[src/rtl/i2c_cfg_sequencer.sv]
// I2C configuration sequencer: walks a synchronous-read command ROM and turns
// each WRITE entry into a register-write request for the I2C byte master.
// It also handles DELAY, END and NOP entries, retries NACKed writes, and
// reports done/error status to the bring-up controller.
module i2c_cfg_sequencer #(
   parameter int LINES       = 16,
   parameter int DW          = 32,
   parameter int MAX_RETRY   = 3,
   parameter int DELAY_SHIFT = 10,
   localparam int AW         = (LINES > 1) ? $clog2(LINES) : 1
) (
   input  logic          clk,
   input  logic          rst_n,
   input  logic          start,
   output logic [AW-1:0] rom_addr,
   input  logic [DW-1:0] rom_data,
   output logic          cmd_valid,
   input  logic          cmd_ready,
   output logic [6:0]    cmd_dev,
   output logic [7:0]    cmd_reg,
   output logic [7:0]    cmd_data,
   input  logic          rsp_valid,
   input  logic          rsp_nack,
   output logic          busy,
   output logic          done,
   output logic          error,
   output logic [AW-1:0] fail_addr
);

   localparam int RW = (MAX_RETRY > 0) ? $clog2(MAX_RETRY + 1) : 1;
   localparam int CW = 16 + DELAY_SHIFT;

   localparam logic [7:0] OP_WRITE = 8'h00;
   localparam logic [7:0] OP_DELAY = 8'h01;
   localparam logic [7:0] OP_END   = 8'hFF;

   typedef enum logic [3:0] {
      S_IDLE,
      S_FETCH,
      S_LATCH,
      S_DECODE,
      S_ISSUE,
      S_WAIT_RSP,
      S_DELAY,
      S_NEXT,
      S_FINISH,
      S_FAIL
   } state_e;

   state_e          state_q, state_d;
   logic [AW-1:0]   addr_q, addr_d;
   logic [RW-1:0]   retry_q, retry_d;
   logic [CW-1:0]   cnt_q, cnt_d;
   logic            vld_q, vld_d;
   logic [6:0]      dev_q, dev_d;
   logic [7:0]      reg_q, reg_d;
   logic [7:0]      dat_q, dat_d;
   logic            busy_q, busy_d;
   logic            done_q, done_d;
   logic            err_q, err_d;
   logic [AW-1:0]   fail_q, fail_d;

   // Latched ROM word fields (bit 16 carries no meaning in any opcode)
   logic [7:0]      op_q;
   logic [6:0]      wdev_q;
   logic [15:0]     lo_q;
   logic            unused_rom_bit;

   assign unused_rom_bit = rom_data[16];

   // Capture the ROM word during LATCH, once the read latency has elapsed
   always_ff @(posedge clk) begin
      if (state_q == S_LATCH) begin
         op_q   <= rom_data[31:24];
         wdev_q <= rom_data[23:17];
         lo_q   <= rom_data[15:0];
      end
   end

   // Sequencer state, command and status registers
   always_ff @(posedge clk or negedge rst_n) begin
      if (!rst_n) begin
         state_q <= S_IDLE;
         addr_q  <= '0;
         retry_q <= '0;
         cnt_q   <= '0;
         vld_q   <= 1'b0;
         dev_q   <= '0;
         reg_q   <= '0;
         dat_q   <= '0;
         busy_q  <= 1'b0;
         done_q  <= 1'b0;
         err_q   <= 1'b0;
         fail_q  <= '0;
      end else begin
         state_q <= state_d;
         addr_q  <= addr_d;
         retry_q <= retry_d;
         cnt_q   <= cnt_d;
         vld_q   <= vld_d;
         dev_q   <= dev_d;
         reg_q   <= reg_d;
         dat_q   <= dat_d;
         busy_q  <= busy_d;
         done_q  <= done_d;
         err_q   <= err_d;
         fail_q  <= fail_d;
      end
   end

   // Next-state logic: fetch/decode walk, handshake, retry and delay handling
   always_comb begin
      state_d = state_q;
      addr_d  = addr_q;
      retry_d = retry_q;
      cnt_d   = cnt_q;
      dev_d   = dev_q;
      reg_d   = reg_q;
      dat_d   = dat_q;
      busy_d  = busy_q;
      done_d  = done_q;
      err_d   = err_q;
      fail_d  = fail_q;
      case (state_q)
         S_IDLE: begin
            if (start) begin
               done_d  = 1'b0;
               err_d   = 1'b0;
               retry_d = '0;
               addr_d  = '0;
               busy_d  = 1'b1;
               state_d = S_FETCH;
            end
         end
         S_FETCH:  state_d = S_LATCH;
         S_LATCH:  state_d = S_DECODE;
         S_DECODE: begin
            case (op_q)
               OP_WRITE: begin
                  dev_d   = wdev_q;
                  reg_d   = lo_q[15:8];
                  dat_d   = lo_q[7:0];
                  state_d = S_ISSUE;
               end
               OP_DELAY: begin
                  if (lo_q == 16'd0) begin
                     state_d = S_NEXT;
                  end else begin
                     cnt_d   = CW'(lo_q) << DELAY_SHIFT;
                     state_d = S_DELAY;
                  end
               end
               OP_END:  state_d = S_FINISH;
               default: state_d = S_NEXT;
            endcase
         end
         S_ISSUE: begin
            // Response pulses are not looked at here, so one coinciding with
            // the handshake is dropped.
            if (cmd_ready) state_d = S_WAIT_RSP;
         end
         S_WAIT_RSP: begin
            if (rsp_valid) begin
               if (!rsp_nack) begin
                  retry_d = '0;
                  state_d = S_NEXT;
               end else if (retry_q < RW'(MAX_RETRY)) begin
                  retry_d = retry_q + RW'(1);
                  state_d = S_ISSUE;
               end else begin
                  state_d = S_FAIL;
               end
            end
         end
         S_DELAY: begin
            if (cnt_q == CW'(1)) state_d = S_NEXT;
            else                 cnt_d   = cnt_q - CW'(1);
         end
         S_NEXT: begin
            if (addr_q == AW'(LINES - 1)) begin
               state_d = S_FINISH;
            end else begin
               addr_d  = addr_q + AW'(1);
               state_d = S_FETCH;
            end
         end
         S_FINISH: begin
            done_d  = 1'b1;
            busy_d  = 1'b0;
            state_d = S_IDLE;
         end
         S_FAIL: begin
            err_d   = 1'b1;
            fail_d  = addr_q;
            busy_d  = 1'b0;
            state_d = S_IDLE;
         end
         default: state_d = S_IDLE;
      endcase
      // Request is high exactly while in ISSUE, so it only falls after a handshake
      vld_d = (state_d == S_ISSUE);
   end

   assign rom_addr  = addr_q;
   assign cmd_valid = vld_q;
   assign cmd_dev   = dev_q;
   assign cmd_reg   = reg_q;
   assign cmd_data  = dat_q;
   assign busy      = busy_q;
   assign done      = done_q;
   assign error     = err_q;
   assign fail_addr = fail_q;

endmodule

[config.mk]
export PLATFORM = asap7
export DESIGN_NAME = i2c_cfg_sequencer
export DESIGN_NICKNAME = d
export VERILOG_FILES = /design/src/rtl/i2c_cfg_sequencer.sv
export SDC_FILE = /design/constraint.sdc
export NUM_CORES = 1
export LEC_CHECK = 0
export BUFFER_PORTS_ARGS = -buffer_cell BUFx3_ASAP7_75t_R
export CAP_MARGIN = 10
export CORE_MARGIN = 2
export CORE_UTILIZATION = 58
export CORNER = TC
export CTS_CLUSTER_SIZE = 12
export DETAILED_ROUTE_END_ITERATION = 12
export PLACE_DENSITY = 0.93
export SKIP_CTS_REPAIR_TIMING = 1
export SYNTH_ARGS = -nofsm -noshare
export SYNTH_HDL_FRONTEND = slang
export SYNTH_SLANG_ARGS = --single-unit
[constraint.sdc]
# times in ps, capacitances in fF
create_clock -name clk -period 420 [get_ports clk]
set_clock_uncertainty 5 [all_clocks]
set_input_delay 42 -clock clk [delete_from_list [all_inputs] [get_ports clk]]
set_output_delay 42 -clock clk [all_outputs]
set_load 0.5 [all_outputs]
==> results.cfg, run 1 <==
[power]
p_int_w = 0.000850
clockPowerShare_pct = 16.5
swShare_pct = 37.5
power_frac_comb_pct = 41.8
p_leak_nw = 66.0
p_switching_w = 0.000511
powerDensity_mw_per_mm2 = 15500
vdd_drop_max_mv = 7.58
pwr-share-seq_pct = 41.7

[synthesis]
postSynthCellCount = 500
synth_ff_type = DFFASRHQNx1
ys_seq_elements = 98
syn_area_per_cell_um2 = 0.141
synth_largest_area_cell = DFFASRHQNx1
synth_common_cells = 69 x INVx1, 67 x DFFASRHQNx1, 57 x AO21x1
yosysMostFrequentCell = INVx1
synth_top_area_share_pct = 36.1
synth.distinct_cells = 38
seq_area_frac_synth_pct = 48.9
synth_area_leaders = DFFASRHQNx1 36%, DFFHQNx1 13%, AO21x1 7.1%
ys_warn_count = 1
async_reset_ff_share_pct = 68.4
netlist_area_um2 = 70.4

[route]
m4WireLength_um = 247
vias = 5587
route.top_layer_used = M5
route.final.wire_length_um = 1650
firstDrtPassIters = 4
routed_via_density = 7.26
routedWlPerCell_um = 2.14
drc = 0
first_iter_violations = 261
drt-m2-wl_um = 512
ant_nets = 0
wl_m3_um = 827

[worst_setup_path]
timing.rr.end = cnt_q[12]
crit_path_end_kind = flip-flop
r2r_cells = 7
timing.rr.start = cnt_q[18]
crit_start = cnt_q[18]
r2r_slack_ps = 43
cp.arrival_ps = 434
crit_end = cnt_q[12]
start_kind = flip-flop
path_class = reg2reg
path_max_fanout = 18
critical_path_required_ps = 477

[timing]
setup_ws_ps = 42.7
max_slew_margin_pct = 32.2
period_needed_ps = 377
rsz0062_at_grt = false
slew_violations = 0
setup-violations-final = 0
worst_pin_slew_ps = 217
finalCritPeriodShare_pct = 89.8
fmax_mhz = 2650
hold_viol = 0
tns_ps = 0
holdWs_ps = 1.47

[floorplanning]
rows = 40
die_h_um = 15.0
ioPinCount = 73
start_util_pct = 59.5
coreArea_um2 = 118
die_x_um = 15.0
dieArea_um2 = 226

[clock_network]
root_buffer = BUFx4
path_clk_slew_ps = 33
clock_sinks = 98
htree_num_levels = 3
cts_tree = done
cts_made_buffers = 9
clk_latency_ps = 69
cts_buffer_depth = 2

[finish]
fillers = 465
seq_area_um2 = 34.4
regMostFlops = cnt_q
instances_no_fill = 770
area_delta_synth_final_pct = 24.6
largest_reg_flops = 26
multi_input_area_um2 = 31.0
nets = 723
n_antenna_cell = 0
layout-drive-gt1-share_pct = 31.7
largest_registers = cnt_q (26), lo_q (16)

[grt]
grt_max_degree = 68
track_usage_pct = 7.79
grt_pass1_vias = 4825
grt_pass1_wl_um = 2370
overflow = 0

[run_status]
outcome = finished, final reports clean

[min_path]
hold_path.startpoint = rom_data[4]
holdCritPathClass = in2reg

[placement]
place_congestion = 0.605
pre_cts_ws_ps = 48.2
dp_hpwl_um = 1070
dpl.cell_count = 701
io_buffers = 71

[flow_run]
cap_violations = 0
[layout by cell type (no fill, tap or decap), types with 2 or more instances in the layout]
| cell | n |
|---|---|
| BUFx3 | 78 |
| INVx1 | 69 |
| DFFASRHQNx1 | 67 |
| TIEHIx1 | 67 |
| AO21x1 | 57 |
| BUFx2 | 53 |
| NAND2x1 | 40 |
| OA21x2 | 38 |
| NOR2x1 | 37 |
| DFFHQNx1 | 31 |
| AND3x1 | 17 |
| AND2x2 | 15 |
| AND4x1 | 14 |
| AND5x1 | 11 |
| AO32x1 | 11 |
| AOI21x1 | 10 |
| OAI21x1 | 9 |
| BUFx4 | 9 |
| OR3x1 | 6 |
| OAI22x1 | 6 |
| OR5x1 | 4 |
| OA211x2 | 4 |
| AND4x2 | 4 |
| OR4x1 | 3 |
| AO22x1 | 3 |
| OR2x2 | 3 |
| AOI22x1 | 3 |
| BUFx24 | 3 |
| NAND3x1 | 2 |
| NOR3x1 | 2 |
| CKINVDCx6p67 | 2 |
[cell families (layout without fill, tap and decap cells)]
kind of cell	count (synthesis)	in the layout	share of synthesized area, %
compound gates	148	148	22.3
simple gates	160	160	21.8
flops	98	98	48.9
buf+inv	93	217	6.96
other cells	1	67	0.0621
[through the flow]
step | total power (W) | area [µm²] | util [%]
3_5_place_dp | 0.00112 | 80.7 | 68.2
6_report | 0.00136 | 87.7 | 74.1
5_1_grt | 0.00140 | 87.7 | 74.1
4_1_cts | 0.00134 | 83.9 | 70.8
2_1_floorplan | 0.00100 | 73.3 | -
3_3_place_gp | 0.00110 | 80.7 | 68.2
[worst max-delay path, cell delays in order, from the launching register on]
cell,delay (ps)
DFFASRHQNx1,79
AND4x2,47
AND5x2,46
AND4x2,51
OAI21x1,62
BUFx3,46
NAND2x1,17
AOI22x1,13
[layout make-up]
| cell class | instances | area share [%] |
|---|---|---|
| well taps | 80 | 2.66 |
| multi-input cells | 308 | 35.4 |
| inverters | 69 | 3.44 |
| flip-flops and latches | 98 | 39.2 |
| repair buffers | 132 | 12.3 |
| clock buffers | 12 | 2.54 |
| tie cells | 67 | 3.34 |
| clock inverters | 4 | 1.05 |
[how the worst min path moves through the flow]
| stage | to | slack [ps] | cells after the start |
|---|---|---|---|
| 2_1_floorplan | busy | 16 | 0 |
| 3_3_place_gp | cnt_q[25] | 52 | 1 |
| 3_5_place_dp | cnt_q[25] | 52 | 1 |
| 4_1_cts | wdev_q[0] | -17 | 2 |
| 5_1_grt | wdev_q[6] | -0.04 | 3 |
| 6_report | lo_q[4] | 1 | 3 |
[metal layers]
layer / global-route usage [%] / vias to the layer above
M1: - / 2022
M2: 17.0 / 2977
M3: 15.1 / 520
M4: 4.33 / 68
M5: 1.85 / 0
M6: 0 / 0
M7: 0 / -
[power groups by stage]
stage	Clock, W	Sequential [W]	Combinational, W
floorplan	0	0.000552	0.000449
global placement	0	0.000568	0.000534
detailed placement	0	0.000571	0.000548
CTS	0.000224	0.000563	0.000552
global route	0.000233	0.000574	0.000595
finish	0.000225	0.000567	0.000569
Note: power is estimated with default switching activity, not from simulation.
==> inputs of run 2 (changes only) <==
- GPL_ROUTABILITY_DRIVEN: not set -> 0
- RECOVER_POWER: not set -> 50
==> run 2 against run 1 <==
Effect of this change: critical path type unchanged; highest routed layer unchanged; die area did not move; final area fell by 0.55%; total power down 0.98%; flip-flop and latch count unchanged; largest power group is now registers; first-iteration DRC count up 5.0%.
==> results.cfg, run 2 (synthesis results as in run 1) <==
[grt]
grt_max_degree = 68
track_usage_pct = 7.79
grt_pass1_vias = 4825
overflow = 0
grt_pass1_wl_um = 2370

[timing]
slew_violations = 0
finalCritPeriodShare_pct = 89.9
period_needed_ps = 377
tns_ps = 0
fmax_mhz = 2650
hold_viol = 0
max_slew_margin_pct = 5.33
rsz0062_at_grt = false
setup-violations-final = 0
setup_ws_ps = 42.6
worst_pin_slew_ps = 303

[finish]
mostFrequentLayoutCells = 86 x BUFx2, 69 x INVx1, 67 x DFFASRHQNx1, 67 x TIEHIx1, 57 x AO21x1
seq_area_um2 = 34.4
layout_commonest_cell = BUFx2
largest_reg_flops = 26
fillers = 481
multi_input_area_um2 = 31.0
largest_registers = cnt_q (26), lo_q (16)
layout-drive-gt1-share_pct = 31.7
area_delta_synth_final_pct = 23.9
nets = 723
n_antenna_cell = 0
regMostFlops = cnt_q

[placement]
io_buffers = 71
dp_hpwl_um = 1070
pre_cts_ws_ps = 48.2

[floorplanning]
dieArea_um2 = 226
ioPinCount = 73
die_x_um = 15.0
die_h_um = 15.0
coreArea_um2 = 118
rows = 40
start_util_pct = 59.5

[clock_network]
root_buffer = BUFx4
clk_latency_ps = 68
cts_made_buffers = 9
cts_buffer_depth = 2
clock_sinks = 98
htree_num_levels = 3
cts_tree = done
path_clk_slew_ps = 33

[min_path]
holdCritPathClass = in2reg

[worst_setup_path]
path_class = reg2reg
crit_path_end_kind = flip-flop
path_max_fanout = 18
cp.arrival_ps = 434
slowest_delay_ps = 79
start_kind = flip-flop
cpMostUsedCell = AND4x2
critical_path_required_ps = 477
path_cells = AND4x2 -> AND5x2 -> AND4x2 -> OAI21x1 -> BUFx3 -> NAND2x1 -> AOI22x1
slowest_stage = DFFASRHQNx1

[route]
vias = 5544
routed_via_density = 7.20
firstDrtPassIters = 4
drc = 0
ant_nets = 0
route.final.wire_length_um = 1640
first_iter_violations = 274
routedWlPerCell_um = 2.13

[power]
vdd_drop_max_mv = 7.53
powerDensity_mw_per_mm2 = 15400
p_leak_nw = 64.5

[run_status]
outcome = finished, final reports clean

[flow_run]
cap_violations = 0
==> run 2: layout make-up <==
type / count / area share (%)
Tie cell: 67 / 3.36
Sequential cell: 98 / 39.5
Clock inverter: 4 / 1.05
Multi-Input combinational cell: 308 / 35.6
Inverter: 69 / 3.46
Clock buffer: 12 / 2.56
Timing Repair Buffer: 132 / 11.9
Tap cell: 80 / 2.67
==> run 2: routing by layer <==
metal | GRT usage (%) | routed length (µm)
M7 | 0 | 0
M3 | 15.1 | 825
M6 | 0 | 0
M5 | 1.85 | 56
M2 | 17.0 | 522
M4 | 4.33 | 236
==> run 2: final timing paths <==
check / to / cells after the start / slack (ps) / startpoint
max in group asynchronous: cmd_data[0] / 2 / 304 / rst_n
min: lo_q[4] / 3 / 2 / rom_data[4]
min reg2reg: cnt_q[25] / 1 / 51 / cnt_q[25]
max reg2reg: cnt_q[12] / 7 / 43 / cnt_q[18]
min in group asynchronous: fail_addr[0] / 2 / 40 / rst_n
max: cnt_q[12] / 7 / 43 / cnt_q[18]
==> run 2: worst max-delay path, delay by kind of cell (launching register included) <==
kind,cells,cell delay (ps)
buf+inv,1,46
compound gates,2,75
flops,1,79
simple gates,4,162
==> run 2: power breakdown <==
part	internal (W)	switching, W	leakage [nW]
registers	0.000447	0.000120	18.2
clock network	0.000117	0.000108	3.86
logic	0.000274	0.000282	42.4
==> run 2: stage by stage <==
step	utilization [%]	hold WS, ps	power [W]	cell area [µm²]	cells
2_1_floorplan	-	15.8	0.00100	73.3	566
3_3_place_gp	68.2	51.6	0.00110	80.7	701
3_5_place_dp	68.2	52.4	0.00112	80.7	701
4_1_cts	70.8	-17.4	0.00134	83.9	717
5_1_grt	73.7	-0.0402	0.00139	87.3	770
6_report	73.7	2.10	0.00135	87.3	770
